$ cat src/rtl/pipe_flush_ctrl_pkg.sv
// Shared types and constants for the pipeline flush / redirect controller.
package pipe_flush_ctrl_pkg;

    // Redirect controller states.
    typedef enum logic [1:0] {
        StIdle     = 2'd0,
        StRedirect = 2'd1,
        StHold     = 2'd2
    } state_e;

    // Request source indices into the req_* vectors.
    localparam int unsigned SRC_JUMP   = 0;
    localparam int unsigned SRC_BRANCH = 1;
    localparam int unsigned SRC_JR     = 2;
    localparam int unsigned SRC_EXC    = 3;

    localparam int unsigned COUNT_W = 16;
    localparam int unsigned HOLD_W  = 4;

    // Width of an index over n items; never narrower than one bit.
    function automatic int unsigned stg_w(input int unsigned n);
        return (n > 1) ? $clog2(n) : 1;
    endfunction

endpackage

$ cat src/rtl/pipe_flush_ctrl_if.sv
// Request / redirect bundle between the pipeline control logic and the flush controller.
interface pipe_flush_ctrl_if
    import pipe_flush_ctrl_pkg::*;
#(
    parameter int unsigned NUM_SRC    = 4,
    parameter int unsigned NUM_STAGES = 5,
    parameter int unsigned ADDR_W     = 32
);
    localparam int unsigned STG_W = stg_w(NUM_STAGES);

    logic [NUM_SRC-1:0]        req_valid;
    logic [NUM_SRC*STG_W-1:0]  req_stage;
    logic [NUM_SRC*ADDR_W-1:0] req_target;
    logic [NUM_STAGES-1:0]     flush_vec;
    logic                      redirect_valid;
    logic [ADDR_W-1:0]         redirect_target;
    logic                      redirect_ready;
    logic                      fetch_stall;
    logic [COUNT_W-1:0]        flush_count;

    // Pipeline side: raises requests, accepts the redirect.
    modport master (
        output req_valid,
        output req_stage,
        output req_target,
        output redirect_ready,
        input  flush_vec,
        input  redirect_valid,
        input  redirect_target,
        input  fetch_stall,
        input  flush_count
    );

    // Controller side.
    modport slave (
        input  req_valid,
        input  req_stage,
        input  req_target,
        input  redirect_ready,
        output flush_vec,
        output redirect_valid,
        output redirect_target,
        output fetch_stall,
        output flush_count
    );

endinterface

$ cat src/rtl/pipe_flush_ctrl_arbiter.sv
// Combinational arbiter: picks the youngest-resolving (highest stage) request,
// lowest source index on a tie, and produces the stage flush mask for it.
module flush_arbiter
    import pipe_flush_ctrl_pkg::*;
#(
    parameter int unsigned NUM_SRC    = 4,
    parameter int unsigned NUM_STAGES = 5,
    localparam int unsigned STG_W     = stg_w(NUM_STAGES),
    localparam int unsigned IDX_W     = stg_w(NUM_SRC)
) (
    input  logic [NUM_SRC-1:0]       req_valid,
    input  logic [NUM_SRC*STG_W-1:0] req_stage,
    output logic                     win_valid,
    output logic [IDX_W-1:0]         win_idx,
    output logic [NUM_STAGES-1:0]    flush_bits
);

    logic [STG_W-1:0] win_stage;

    // Scan sources in index order; only a strictly higher stage displaces the
    // current pick, so ties keep the lowest index.
    always_comb begin
        win_valid = 1'b0;
        win_idx   = '0;
        win_stage = '0;
        for (int i = 0; i < int'(NUM_SRC); i++) begin
            if (req_valid[i] &&
                (!win_valid || (req_stage[i*STG_W +: STG_W] > win_stage))) begin
                win_valid = 1'b1;
                win_idx   = IDX_W'(i);
                win_stage = req_stage[i*STG_W +: STG_W];
            end
        end
    end

    // Everything younger than the resolving stage is wrong-path.
    always_comb begin
        flush_bits = '0;
        for (int j = 0; j < int'(NUM_STAGES); j++) begin
            flush_bits[j] = win_valid && (int'(win_stage) > j);
        end
    end

endmodule

$ cat src/rtl/pipe_flush_ctrl.sv
// Pipeline flush and fetch-redirect controller. Arbitrates control-transfer
// requests, flushes wrong-path stages, offers the new PC to fetch and stalls
// fetch for a programmable number of cycles after the redirect is taken.
module pipe_flush_ctrl
    import pipe_flush_ctrl_pkg::*;
#(
    parameter int unsigned NUM_STAGES = 5,
    parameter int unsigned NUM_SRC    = 4,
    parameter int unsigned ADDR_W     = 32,
    parameter int unsigned FLUSH_HOLD = 1
) (
    input  logic            clk,
    input  logic            rst_n,
    pipe_flush_ctrl_if.slave bus
);

    localparam int unsigned IDX_W = stg_w(NUM_SRC);
    localparam logic [HOLD_W-1:0] HOLD_INIT =
        (FLUSH_HOLD == 0) ? '0 : HOLD_W'(FLUSH_HOLD - 1);

    state_e              state_q, state_d;
    logic [HOLD_W-1:0]   hold_q, hold_d;
    logic [ADDR_W-1:0]   target_q, target_d;
    logic [COUNT_W-1:0]  count_q, count_d;

    logic                  win_valid;
    logic [IDX_W-1:0]      win_idx;
    logic [NUM_STAGES-1:0] arb_flush;
    logic [ADDR_W-1:0]     win_target;
    logic [NUM_STAGES-1:0] flush_vec_c;

    flush_arbiter #(
        .NUM_SRC    (NUM_SRC),
        .NUM_STAGES (NUM_STAGES)
    ) u_arbiter (
        .req_valid  (bus.req_valid),
        .req_stage  (bus.req_stage),
        .win_valid  (win_valid),
        .win_idx    (win_idx),
        .flush_bits (arb_flush)
    );

    // Select the winning source's redirect address.
    always_comb begin
        win_target = bus.req_target[int'(win_idx)*ADDR_W +: ADDR_W];
    end

    // Next-state logic; a new winner overrides whatever the FSM was doing,
    // including an acceptance in the same cycle.
    always_comb begin
        state_d  = state_q;
        hold_d   = hold_q;
        target_d = target_q;
        count_d  = count_q;

        unique case (state_q)
            StIdle: begin
            end
            StRedirect: begin
                if (bus.redirect_ready) begin
                    if (FLUSH_HOLD == 0) begin
                        state_d = StIdle;
                    end else begin
                        state_d = StHold;
                        hold_d  = HOLD_INIT;
                    end
                end
            end
            StHold: begin
                if (hold_q == '0) begin
                    state_d = StIdle;
                end else begin
                    hold_d = hold_q - 1'b1;
                end
            end
            default: begin
                state_d = StIdle;
            end
        endcase

        if (win_valid) begin
            state_d  = StRedirect;
            target_d = win_target;
            if (count_q != {COUNT_W{1'b1}}) begin
                count_d = count_q + 1'b1;
            end
        end
    end

    // State, hold counter, redirect target and flush counter registers.
    always_ff @(posedge clk or negedge rst_n) begin
        if (!rst_n) begin
            state_q  <= StIdle;
            hold_q   <= '0;
            target_q <= '0;
            count_q  <= '0;
        end else begin
            state_q  <= state_d;
            hold_q   <= hold_d;
            target_q <= target_d;
            count_q  <= count_d;
        end
    end

    // Flush mask: arbitration bits, IF held flushed while redirecting, and
    // every stage flushed while reset is asserted (independent of the clock).
    always_comb begin
        flush_vec_c = arb_flush;
        if (state_q != StIdle) begin
            flush_vec_c[0] = 1'b1;
        end
        if (!rst_n) begin
            flush_vec_c = '1;
        end
    end

    assign bus.flush_vec       = flush_vec_c;
    assign bus.redirect_valid  = (state_q == StRedirect);
    assign bus.redirect_target = target_q;
    assign bus.fetch_stall     = (state_q != StIdle);
    assign bus.flush_count     = count_q;

endmodule

$ cat src/flat_wrapper.sv
// flat-port wrapper written by rule: the top's interface ports become plain ports
module pipe_flush_ctrl_flat import pipe_flush_ctrl_pkg::*;
#(
    parameter int unsigned NUM_STAGES = 5,
    parameter int unsigned NUM_SRC    = 4,
    parameter int unsigned ADDR_W     = 32,
    parameter int unsigned FLUSH_HOLD = 1
)
  (clk, rst_n, bus_req_valid, bus_req_stage, bus_req_target, bus_redirect_ready, bus_flush_vec, bus_redirect_valid, bus_redirect_target, bus_fetch_stall, bus_flush_count);
  pipe_flush_ctrl_if #(.NUM_SRC(NUM_SRC), .NUM_STAGES(NUM_STAGES), .ADDR_W(ADDR_W)) bus_i ();
  input  logic clk;
  input  logic rst_n;
  input wire logic [$bits(bus_i.req_valid)-1:0] bus_req_valid;
  input wire logic [$bits(bus_i.req_stage)-1:0] bus_req_stage;
  input wire logic [$bits(bus_i.req_target)-1:0] bus_req_target;
  input wire logic [$bits(bus_i.redirect_ready)-1:0] bus_redirect_ready;
  output wire logic [$bits(bus_i.flush_vec)-1:0] bus_flush_vec;
  output wire logic [$bits(bus_i.redirect_valid)-1:0] bus_redirect_valid;
  output wire logic [$bits(bus_i.redirect_target)-1:0] bus_redirect_target;
  output wire logic [$bits(bus_i.fetch_stall)-1:0] bus_fetch_stall;
  output wire logic [$bits(bus_i.flush_count)-1:0] bus_flush_count;
  assign bus_i.req_valid = bus_req_valid;
  assign bus_i.req_stage = bus_req_stage;
  assign bus_i.req_target = bus_req_target;
  assign bus_i.redirect_ready = bus_redirect_ready;
  assign bus_flush_vec = bus_i.flush_vec;
  assign bus_redirect_valid = bus_i.redirect_valid;
  assign bus_redirect_target = bus_i.redirect_target;
  assign bus_fetch_stall = bus_i.fetch_stall;
  assign bus_flush_count = bus_i.flush_count;
  pipe_flush_ctrl #(.NUM_STAGES(NUM_STAGES), .NUM_SRC(NUM_SRC), .ADDR_W(ADDR_W), .FLUSH_HOLD(FLUSH_HOLD)) u_core (.clk(clk), .rst_n(rst_n), .bus(bus_i));
endmodule
$ cat config.mk
export PLATFORM = ihp-sg13g2
export DESIGN_NAME = pipe_flush_ctrl_flat
export DESIGN_NICKNAME = d
export VERILOG_FILES = /design/src/rtl/pipe_flush_ctrl_pkg.sv /design/src/rtl/pipe_flush_ctrl_if.sv /design/src/rtl/pipe_flush_ctrl_arbiter.sv /design/src/rtl/pipe_flush_ctrl.sv /design/src/flat_wrapper.sv
export SDC_FILE = /design/constraint.sdc
export NUM_CORES = 1
export LEC_CHECK = 0
export BUFFER_PORTS_ARGS = -buffer_cell sg13g2_buf_2
export CAP_MARGIN = 20
export CORE_UTILIZATION = 49
export DETAILED_ROUTE_END_ITERATION = 10
export PLACE_DENSITY = 0.83
export SETUP_SLACK_MARGIN = 0.5
export SYNTH_ARGS = -nofsm -noshare
export SYNTH_HDL_FRONTEND = slang
export SYNTH_SLANG_ARGS = --single-unit
$ cat constraint.sdc
create_clock -name clk -period 2.4 [get_ports clk]
set_clock_uncertainty 0.2 [all_clocks]
set_input_delay 0.12 -clock clk [delete_from_list [all_inputs] [get_ports clk]]
set_output_delay 0.12 -clock clk [all_outputs]
set_load 0.01 [all_outputs]
# After elaboration in Yosys (flattened, before gate mapping)
# Index checks and enable logic that the tools add are counted.
[word_totals]
wordCells = 64
in_bits = 147
register_bits = 54
output_inout_bits = 55
[op_classes]
n_lt_le_gt_ge = 8
addsub = 2
mux = 20
n_reduce_logical = 21
shifts = 1
eq_ne = 8
[ops]
columns = ["cell", "count"]
rows = [
  ["indexed part select 128 x 8 -> 32 bit", 1],
  ["adder 16 x 1 -> 16 bit (second input constant)", 1],
  ["!= test 16 bit (second input constant)", 1],
  ["two-way mux 3 bit", 4],
  ["two-way mux 2 bit", 5],
  ["> comparator 3 bit", 3],
  ["logical AND 1 bit", 8],
  ["two-way mux 4 bit", 2],
  ["one-hot mux 4 bit (2 select lines)", 1],
  ["> comparator 3 x 1 -> 1 bit (second input constant)", 2],
  ["> comparator 3 x 2 -> 1 bit (second input constant)", 2],
  ["two-way mux 1 bit", 6],
  ["!= test 2 bit (second input constant)", 3],
  ["!= test 3 x 2 -> 1 bit (second input constant)", 2],
  ["one-hot mux 2 bit (3 select lines)", 1],
  ["AND reduction 3 bit", 2],
  ["two-way mux 5 bit", 1],
  ["logical NOT 4 bit", 1],
  ["nonzero test 2 bit", 2],
  ["subtractor 4 x 1 -> 4 bit (second input constant)", 1],
  ["> comparator 3 bit (second input constant)", 1],
  ["logical NOT 1 bit", 3],
  ["logical OR 1 bit", 3],
  ["== test 2 x 1 -> 1 bit (second input constant)", 1],
  ["3 further kinds", 3],
]

# Longest topological paths before layout
# Gate-level depths: netlist (run 1).
[depth]
ltp_word = 17
ltp_mapped = 13
mapped_depth_nobuf = 9

# Cells and area by module
# A second synthesis (run 1) with hierarchy kept.
[unflattened]
cells_unflattened = 312
area_unflattened_um2 = 6433.8
[by_module_without_submodules]
columns = ["module", "area_per_inst_um2", "instances", "seq_area_each_um2", "cells_each"]
rows = [
  ["pipe_flush_ctrl", 5387.0, 1, 2645.4, 211],
  ["flush_arbiter", 1046.8, 1, 0.0, 101],
]

# Worst setup path after synthesis (run 1)
# No wires, ideal clock.
[synth_path]
path_kind = "input port to output port"
startpoint = "in bus_req_stage[0]"
endpoint = "out bus_flush_vec[4]"
arrival_ps = 1457
path_stages = 11
required_time_ps = 2080
n_path_buf = 2
slack_ps = 623
cell_sequence = "nand3b_1 -> nand4_1 -> and3_1 -> or4_1 -> nand4_1 -> and2_1 -> a221oi_1 -> buf_4 -> buf_16 -> mux2_1 -> a21oi_2"
[synth_via]
elab_chain_cells = 16
word_cells_on_any_way = 21
classes_between = "order compare (4); mux (8); reduce/logical (9)"
[synth_lines]
columns = ["item", "line_no", "source"]
rows = [
  ["start: declaration", "flat_wrapper.sv:14", "input wire logic [$bits(bus_i.req_stage)-1:0] bus_req_stage;"],
  ["two-way mux 3 bit (*)", "pipe_flush_ctrl_arbiter.sv:27", "if (req_valid[i] &&"],
  ["> comparator 3 bit", "pipe_flush_ctrl_arbiter.sv:28", "(!win_valid || (req_stage[i*STG_W +: STG_W] > win_stage))) begin"],
  ["logical OR 1 bit", "pipe_flush_ctrl_arbiter.sv:28", ""],
  ["logical AND 1 bit", "pipe_flush_ctrl_arbiter.sv:27", ""],
  ["two-way mux 3 bit / two-way mux 1 bit (equally long branches)", "pipe_flush_ctrl_arbiter.sv:27", ""],
  ["> comparator 3 bit / logical NOT 1 bit (equally long branches)", "pipe_flush_ctrl_arbiter.sv:28", ""],
  ["logical OR 1 bit", "pipe_flush_ctrl_arbiter.sv:28", ""],
  ["logical AND 1 bit", "pipe_flush_ctrl_arbiter.sv:27", ""],
  ["two-way mux 3 bit / two-way mux 1 bit (equally long branches)", "pipe_flush_ctrl_arbiter.sv:27", ""],
  ["> comparator 3 bit / logical NOT 1 bit (equally long branches)", "pipe_flush_ctrl_arbiter.sv:28", ""],
  ["logical OR 1 bit", "pipe_flush_ctrl_arbiter.sv:28", ""],
  ["logical AND 1 bit", "pipe_flush_ctrl_arbiter.sv:27", ""],
  ["two-way mux 3 bit", "pipe_flush_ctrl_arbiter.sv:27", ""],
  ["> comparator 3 bit", "pipe_flush_ctrl_arbiter.sv:40", "flush_bits[j] = win_valid && (int'(win_stage) > j);"],
  ["logical AND 1 bit (*)", "pipe_flush_ctrl_arbiter.sv:40", ""],
  ["two-way mux 5 bit (*)", "pipe_flush_ctrl.sv:112", "if (!rst_n) begin"],
  ["end: declaration", "flat_wrapper.sv:17", "output wire logic [$bits(bus_i.flush_vec)-1:0] bus_flush_vec;"],
]
# Mark *: on every way between the ends. The rest lies on a longest branch, timed or not.

# Worst setup path in the final report (run 1)
# Same ends and word-level chain as after synthesis.

==> results of run 1 <==
routing by layer:
metal,vias to the layer above,global-route usage
Metal5,-,0
Metal4,0,0.00156
Metal3,131,0.151
Metal2,1781,0.302
Metal1,2062,-
cells by family (layout without fill, tap and decap cells):
kind of cell | count (synthesis) | in the layout | synth area share
multiplexers | 65 | 65 | 0.173
flip-flops | 54 | 54 | 0.388
buffers and inverters | 36 | 319 | 0.0790
AND/OR/NAND/NOR | 220 | 220 | 0.291
AO/OA/AOI/OAI | 24 | 24 | 0.0359
XOR/XNOR | 16 | 16 | 0.0340
cell usage after synthesis:
cell type,number,area [sq um]
sg13g2_nand3_1,74,671
sg13g2_mux2_1,65,1180
sg13g2_dfrbpq_1,54,2650
sg13g2_nand2_1,43,312
sg13g2_nand2b_1,37,336
sg13g2_nor2_1,12,87.1
sg13g2_nor3_1,11,99.8
sg13g2_xnor2_1,11,160
sg13g2_and2_1,9,81.6
sg13g2_buf_1,9,65.3
sg13g2_nand4_1,9,98.0
sg13g2_a21oi_1,8,72.6
sg13g2_inv_1,8,43.5
sg13g2_buf_8,7,165
sg13g2_nor2b_1,7,63.5
sg13g2_o21ai_1,7,63.5
sg13g2_and3_1,6,76.2
sg13g2_a22oi_1,5,54.2
sg13g2_xor2_1,5,72.6
sg13g2_buf_16,4,181
sg13g2_buf_2,4,36.3
sg13g2_and4_1,3,43.5
sg13g2_a21o_1,2,25.4
sg13g2_buf_4,2,29.0
sg13g2_nand3b_1,2,25.4
sg13g2_nor4_1,2,21.8
sg13g2_or4_1,2,29.0
sg13g2_a21oi_2,1,14.5
sg13g2_a221oi_1,1,14.5
sg13g2_and2_2,1,10.9
sg13g2_inv_2,1,7.26
sg13g2_inv_4,1,10.9
sg13g2_nand2b_2,1,14.5
sg13g2_or3_1,1,12.7
timing repair:
| item | CTS | global route |
|---|---|---|
| setup buffers | 1 | 8 |
| pin swaps | 1 | 12 |
| endpoints found under the hold margin | 40 | 0 |
| endpoints found under the setup margin | 5 | 25 |
| resized for setup | 3 | 13 |
| hold buffers | 45 | 0 |
metrics by stage:
step	setup slack, ns	util
global route	0.402	0.718
finish	0.479	0.718
global placement	0.378	0.637
floorplan	0.623	-
detailed placement	0.268	0.637
CTS	0.504	0.704
critical path, cell delays in order:
cell	delay, ns
sg13g2_buf_16	0.06
sg13g2_nand3b_1	0.15
sg13g2_buf_1	0.11
sg13g2_nand3_1	0.05
sg13g2_nand3_1	0.11
sg13g2_or4_1	0.20
sg13g2_nand4_1	0.07
sg13g2_a22oi_1	0.08
sg13g2_a221oi_1	0.18
sg13g2_buf_2	0.14
sg13g2_mux2_1	0.17
sg13g2_a21oi_2	0.07
sg13g2_buf_2	0.09
final cells by class:
type / count / area share
clock inverters: 2 / 0.00114
repair buffers: 298 / 0.320
multi-input cells: 325 / 0.383
clock buffers: 9 / 0.0136
inverters: 10 / 0.00644
flip-flops and latches: 54 / 0.276
where the power goes:
group	internal, mW	switching, mW
clock network	0.141	0.194
registers	1.42	0.0852
logic	0.413	0.319
sequential cells by signal, summed over array words and instances (netlist names):
register,cells
u_core.bus.redirect_target,32
u_core.bus.flush_count,16
u_core.hold_q,4
u_core.state_q,2
worst max path at each step:
| stage | to | depth (start not counted) |
|---|---|---|
| 5_1_grt | bus_flush_vec[4] | 12 |
| 6_report | bus_flush_vec[4] | 13 |
| 3_5_place_dp | u_core.bus.redirect_target[14] | 13 |
| 3_3_place_gp | u_core.bus.redirect_target[17] | 13 |
| 2_1_floorplan | bus_flush_vec[4] | 11 |
| 4_1_cts | bus_flush_vec[4] | 12 |
==> impl_metrics.xml, run 1 <==
<?xml version="1.0" encoding="UTF-8"?>
<metrics>
  <group name="worst_setup_path">
    <metric name="worstPathMaxFanout" unit="">5</metric>
    <metric name="cp_data_arrival_time" unit="ns">1.60</metric>
    <metric name="crit_required" unit="ns">2.08</metric>
    <metric name="worst_setup_path_startpoint" unit="">bus_req_stage[0]</metric>
    <metric name="critical_path.reg2reg.endpoint" unit="">u_core.bus.flush_count[6]</metric>
    <metric name="startpoint_of_the_most_critical_register_to_register_path" unit="">u_core.bus.flush_count[4]</metric>
    <metric name="worst-r2r-setup-slack" unit="ns">0.63</metric>
    <metric name="setup.worst_path.end_class" unit="">primary output</metric>
    <metric name="worst-setup-path-type" unit="">in -&gt; out</metric>
    <metric name="start_kind" unit="">input port</metric>
    <metric name="r2r_cells" unit="">9</metric>
  </group>
  <group name="worst_hold_path">
    <metric name="hold_path_cell_cnt" unit="">4</metric>
    <metric name="whs_endpoint" unit="">u_core.bus.redirect_target[18]</metric>
    <metric name="hold_path.class" unit="">in -&gt; reg</metric>
    <metric name="hold_path_startpoint" unit="">bus_req_target[82]</metric>
  </group>
  <group name="clocking">
    <metric name="cts_buffer_depth" unit="">2</metric>
    <metric name="clock_tree_from_tritoncts" unit="">done</metric>
    <metric name="cts.root.buffer_cell" unit="">sg13g2_buf_4</metric>
    <metric name="clk_pin_slew_worst_paths" unit="ns">0.06</metric>
    <metric name="cts_inserted_buffers" unit="">9</metric>
    <metric name="clkLatencyLatePin" unit="ns">0.24</metric>
    <metric name="htree_levels" unit="">3</metric>
    <metric name="cts_sink_cnt" unit="">54</metric>
  </group>
  <group name="floorplan">
    <metric name="placement_rows" unit="">30</metric>
    <metric name="die_extent_in_x" unit="um">153</metric>
    <metric name="io_pins" unit="">202</metric>
    <metric name="n_tap_cell" unit="">0</metric>
    <metric name="dieArea" unit="sq um">23400</metric>
    <metric name="placeableCoreArea" unit="sq um">13300</metric>
    <metric name="floorplan.initialDensity" unit="">0.512</metric>
    <metric name="chipHeight" unit="um">153</metric>
  </group>
  <group name="global_route">
    <metric name="total_grt_overflow" unit="">0</metric>
    <metric name="grt_first_pass_wirelength" unit="um">28900</metric>
    <metric name="grt_max_degree" unit="">9</metric>
    <metric name="number_of_global_route_vias_before_repair" unit="">4078</metric>
    <metric name="grtUsageTotal" unit="">0.109</metric>
    <metric name="initial_antenna_violation_count" unit="">0</metric>
  </group>
  <group name="detailed_routing">
    <metric name="drt-vias-per-instance" unit="">5.69</metric>
    <metric name="detail_route.wl_per_cell" unit="um">28.1</metric>
    <metric name="wirelength" unit="um">19600</metric>
    <metric name="detail_route.wirelength.metal2" unit="um">11300</metric>
    <metric name="metal4_length" unit="um">732</metric>
    <metric name="antenna_left" unit="">0</metric>
    <metric name="drcViolationCount" unit="">0</metric>
    <metric name="num_vias" unit="">3974</metric>
    <metric name="metal3_wirelength" unit="um">7530</metric>
    <metric name="dr.pass1.iters" unit="">4</metric>
    <metric name="dr.max_layer_used" unit="">Metal4</metric>
    <metric name="detailedRoute.firstIterationViolations" unit="">347</metric>
  </group>
  <group name="power_and_ir_drop">
    <metric name="power.static_leakage" unit="nW">317</metric>
    <metric name="powerDensity" unit="nW/um^2">269</metric>
    <metric name="finalPower" unit="mW">2.58</metric>
    <metric name="vdd_drop_max" unit="uV">4390</metric>
  </group>
  <group name="synthesis">
    <metric name="synth_warnings" unit="">1</metric>
    <metric name="post_synth_inst_count" unit="">415</metric>
    <metric name="ys_types" unit="">34</metric>
    <metric name="postSynthAreaPerCell" unit="sq um">16.4</metric>
    <metric name="syn_area" unit="sq um">6820</metric>
    <metric name="synth.yosys.seq_area_share" unit="">0.388</metric>
    <metric name="mappedNetlistNets" unit="">562</metric>
    <metric name="ys_ff_latch" unit="">54</metric>
  </group>
  <group name="sta">
    <metric name="slew_violations" unit="">0</metric>
    <metric name="setup_violations" unit="">0</metric>
    <metric name="grt_setup_unrepaired" unit="">yes</metric>
    <metric name="final.hold.worst_slack" unit="ns">0.00816</metric>
    <metric name="fmax" unit="GHz">0.521</metric>
    <metric name="timing.final.hold_violations" unit="">0</metric>
    <metric name="max_fanout_violation_count" unit="">0</metric>
    <metric name="worstMarginPinSlew" unit="ns">0.476</metric>
    <metric name="timing.slew.headroom" unit="">0.810</metric>
    <metric name="setup_tns" unit="ns">0</metric>
    <metric name="fin_crit_sh" unit="">0.800</metric>
    <metric name="post-route-min-period" unit="ns">1.92</metric>
  </group>
  <group name="cells_and_area">
    <metric name="synthToLayoutAreaGrowth" unit="%">40.4</metric>
    <metric name="post_route_cells_drive_above_1_share" unit="">0.328</metric>
    <metric name="leading_cell_type_in_the_layout_fill_and_taps_excluded" unit="">sg13g2_buf_2</metric>
    <metric name="multi_input_area" unit="sq um">3670</metric>
    <metric name="layout_common_cells" unit="">sg13g2_buf_2 (204), sg13g2_nand3_1 (74), sg13g2_mux2_1 (65), sg13g2_dfrbpq_1 (54), sg13g2_dlygate4sd3_1 (45)</metric>
    <metric name="fin_area" unit="sq um">9580</metric>
    <metric name="finish.cell_count_without_fillers" unit="">698</metric>
    <metric name="final.fill_count" unit="">603</metric>
    <metric name="num-nets-final" unit="">845</metric>
    <metric name="layout.area.seq" unit="sq um">2650</metric>
    <metric name="num_antenna_cells" unit="">0</metric>
  </group>
  <group name="place">
    <metric name="post-dp-hpwl" unit="um">15000</metric>
    <metric name="globalplace.congestion" unit="">0.591</metric>
    <metric name="place_area" unit="sq um">8490</metric>
    <metric name="place_inst" unit="">633</metric>
    <metric name="portBuffers" unit="">201</metric>
  </group>
  <group name="job">
    <metric name="cap_viol_max_count" unit="">0</metric>
  </group>
  <group name="outcome">
    <metric name="run_status" unit="">completed</metric>
  </group>
</metrics>
(Power assumes the default switching activity.)
==> inputs of run 2 (changes only) <==
Settings changed: CORE_UTILIZATION 49 to 44, PLACE_DENSITY 0.83 to 0.78.
Clock period 2.4 ns to 1.7 ns, I/O delays scaled along.
==> impl_metrics.xml, run 2 (same netlist as run 1, synthesis figures left out) <==
<?xml version="1.0" encoding="UTF-8"?>
<metrics>
  <group name="floorplan">
    <metric name="die_extent_in_x" unit="um">160</metric>
    <metric name="placement_rows" unit="">32</metric>
    <metric name="io_pins" unit="">202</metric>
    <metric name="chipHeight" unit="um">160</metric>
    <metric name="floorplan.initialDensity" unit="">0.456</metric>
    <metric name="dieArea" unit="sq um">25500</metric>
    <metric name="n_tap_cell" unit="">0</metric>
    <metric name="placeableCoreArea" unit="sq um">15000</metric>
  </group>
  <group name="detailed_routing">
    <metric name="dr.pass1.iters" unit="">4</metric>
    <metric name="detailedRoute.firstIterationViolations" unit="">287</metric>
    <metric name="wirelength" unit="um">22400</metric>
    <metric name="drcViolationCount" unit="">0</metric>
    <metric name="detail_route.wirelength.metal2" unit="um">12600</metric>
    <metric name="metal3_wirelength" unit="um">8750</metric>
    <metric name="antenna_left" unit="">0</metric>
    <metric name="metal4_length" unit="um">1020</metric>
    <metric name="drt-vias-per-instance" unit="">5.66</metric>
    <metric name="num_vias" unit="">4533</metric>
    <metric name="detail_route.wl_per_cell" unit="um">27.9</metric>
  </group>
  <group name="clocking">
    <metric name="cts_inserted_buffers" unit="">9</metric>
    <metric name="clock_tree_from_tritoncts" unit="">done</metric>
    <metric name="cts_sink_cnt" unit="">54</metric>
    <metric name="cts.root.buffer_cell" unit="">sg13g2_buf_4</metric>
    <metric name="clkLatencyLatePin" unit="ns">0.23</metric>
    <metric name="htree_levels" unit="">3</metric>
    <metric name="clk_pin_slew_worst_paths" unit="ns">0.05</metric>
    <metric name="cts_buffer_depth" unit="">2</metric>
  </group>
  <group name="outcome">
    <metric name="violations" unit="">negative setup slack</metric>
    <metric name="run_status" unit="">finished with violations</metric>
  </group>
  <group name="cells_and_area">
    <metric name="largest_register_ffs" unit="">32</metric>
    <metric name="finish.cell_count_without_fillers" unit="">801</metric>
    <metric name="layout_common_cells" unit="">sg13g2_buf_2 (212), sg13g2_buf_1 (93), sg13g2_nand3_1 (74), sg13g2_dlygate4sd3_1 (67), sg13g2_mux2_1 (65)</metric>
    <metric name="synthToLayoutAreaGrowth" unit="%">63.7</metric>
    <metric name="num-nets-final" unit="">943</metric>
    <metric name="num_antenna_cells" unit="">0</metric>
    <metric name="leading_cell_type_in_the_layout_fill_and_taps_excluded" unit="">sg13g2_buf_2</metric>
    <metric name="post_route_cells_drive_above_1_share" unit="">0.356</metric>
  </group>
  <group name="job">
    <metric name="cap_viol_max_count" unit="">0</metric>
  </group>
  <group name="worst_setup_path">
    <metric name="startpoint_of_the_most_critical_register_to_register_path" unit="">u_core.bus.flush_count[3]</metric>
    <metric name="worst_setup_path_endpoint" unit="">bus_flush_vec[4]</metric>
    <metric name="r2r_cells" unit="">10</metric>
    <metric name="start_kind" unit="">input port</metric>
    <metric name="critPathMaxStageDelay" unit="ns">0.17</metric>
    <metric name="crit_required" unit="ns">1.41</metric>
    <metric name="worst-r2r-setup-slack" unit="ns">0.03</metric>
    <metric name="worstPathMaxFanout" unit="">5</metric>
    <metric name="cp_cell_sequence" unit="">buf_16 &gt; nand3b_1 &gt; nand4_1 &gt; and3_1 &gt; or4_1 &gt; nand4_1 &gt; and2_1 &gt; a221oi_1 &gt; buf_2 &gt; mux2_1 &gt; a21oi_2 &gt; buf_2</metric>
    <metric name="worst-setup-path-type" unit="">in -&gt; out</metric>
    <metric name="worst_setup_path_startpoint" unit="">bus_req_stage[0]</metric>
    <metric name="crit_slowest_cell" unit="">sg13g2_nand4_1</metric>
    <metric name="critical_path.reg2reg.endpoint" unit="">u_core.bus.flush_count[8]</metric>
    <metric name="cp_data_arrival_time" unit="ns">1.55</metric>
    <metric name="setup.worst_path.end_class" unit="">primary output</metric>
  </group>
  <group name="place">
    <metric name="globalplace.congestion" unit="">0.622</metric>
    <metric name="dp_worst_setup_slack" unit="ns">-0.239</metric>
    <metric name="portBuffers" unit="">201</metric>
    <metric name="post-dp-hpwl" unit="um">15700</metric>
    <metric name="place_inst" unit="">673</metric>
  </group>
  <group name="sta">
    <metric name="fin_crit_sh" unit="">1.08</metric>
    <metric name="worstMarginPinSlew" unit="ns">0.253</metric>
    <metric name="setup_violations" unit="">37</metric>
    <metric name="timing.slew.headroom" unit="">0.899</metric>
    <metric name="max_fanout_violation_count" unit="">0</metric>
    <metric name="post-route-min-period" unit="ns">1.84</metric>
    <metric name="grt_setup_unrepaired" unit="">yes</metric>
    <metric name="slew_violations" unit="">0</metric>
    <metric name="setup_ws" unit="ns">-0.137</metric>
    <metric name="fmax" unit="GHz">0.544</metric>
    <metric name="timing.final.hold_violations" unit="">0</metric>
  </group>
  <group name="global_route">
    <metric name="total_grt_overflow" unit="">0</metric>
    <metric name="initial_antenna_violation_count" unit="">0</metric>
    <metric name="grt_max_degree" unit="">9</metric>
    <metric name="number_of_global_route_vias_before_repair" unit="">4498</metric>
    <metric name="grt_first_pass_wirelength" unit="um">33000</metric>
    <metric name="grtUsageTotal" unit="">0.113</metric>
  </group>
  <group name="power_and_ir_drop">
    <metric name="netSwitchingFraction" unit="">0.238</metric>
    <metric name="total_switching_power" unit="mW">0.953</metric>
    <metric name="power.static_leakage" unit="nW">349</metric>
    <metric name="finalPower" unit="mW">4.00</metric>
    <metric name="power.clock.fraction" unit="">0.133</metric>
    <metric name="p_int" unit="mW">3.05</metric>
    <metric name="p_comb_frac" unit="">0.339</metric>
    <metric name="vdd_drop_max" unit="uV">12000</metric>
    <metric name="sequentialPowerShare" unit="">0.528</metric>
    <metric name="powerDensity" unit="nW/um^2">358</metric>
  </group>
  <group name="worst_hold_path">
    <metric name="hold_path.class" unit="">in -&gt; reg</metric>
  </group>
</metrics>
## run 2: power groups by stage
stage / Clock (mW) / Combinational (mW) / Sequential [mW]
detailed placement: 0 / 1.04 / 2.15
finish: 0.532 / 1.36 / 2.11
CTS: 0.540 / 1.26 / 2.11
global placement: 0 / 1.01 / 2.15
floorplan: 0 / 0.547 / 2.19
global route: 0.586 / 1.45 / 2.13
## run 2: timing repair
| action | CTS | global route |
|---|---|---|
| gates resized for setup | 32 | 31 |
| pin swaps | 15 | 47 |
| endpoints found under the setup margin | 53 | 55 |
| hold buffers | 67 | 0 |
| endpoints found under the hold margin | 42 | 0 |
| setup buffers | 33 | 12 |
## run 2: cell type report
class / instances / area [sq um]
Clock buffer: 14 / 167
Clock inverter: 2 / 10.9
Fill cell: 649 / 3810
Inverter: 10 / 61.7
Multi-Input combinational cell: 325 / 3760
Sequential cell: 54 / 2650
Timing Repair Buffer: 396 / 4520
## run 2: through the flow
stage / TNS [ns] / hold WS, ns / utilization / instance area [sq um]
global route: -5.78 / 0.0407 / 0.746 / 11200
finish: -2.18 / 0.0423 / 0.746 / 11200
detailed placement: -6.35 / 0.0435 / 0.602 / 9020
floorplan: 0 / -0.0438 / - / 6900
CTS: -0.412 / 0.0439 / 0.726 / 10900
global placement: -3.45 / 0.0400 / 0.602 / 9020
## run 2: how the worst min path moves through the flow
stage / startpoint / end / cells past startpoint
final: bus_req_target[5] / u_core.bus.redirect_target[5] / 5
after global routing: bus_req_target[61] / u_core.bus.redirect_target[29] / 5
after CTS: bus_req_target[29] / u_core.bus.redirect_target[29] / 5
after detailed placement: bus_redirect_ready / u_core.hold_q[2] / 2
after global placement: bus_redirect_ready / u_core.hold_q[2] / 2
after floorplan: bus_redirect_ready / u_core.hold_q[2] / 1
## run 2: layer usage
| metal | part of all wire | track usage | vias up |
|---|---|---|---|
| Metal3 | 0.39 | 0.155 | 161 |
| Metal1 | - | - | 2272 |
| Metal4 | 0.045 | 0.00655 | 0 |
| Metal5 | 0 | 0 | - |
| Metal2 | 0.56 | 0.309 | 2100 |
## run 2: critical path, delay by kind of cell
| kind | cells | cell delay [ns] |
|---|---|---|
| compound gates | 2 | 0.24 |
| buf+inv | 3 | 0.30 |
| simple gates | 6 | 0.75 |
| mux | 1 | 0.17 |
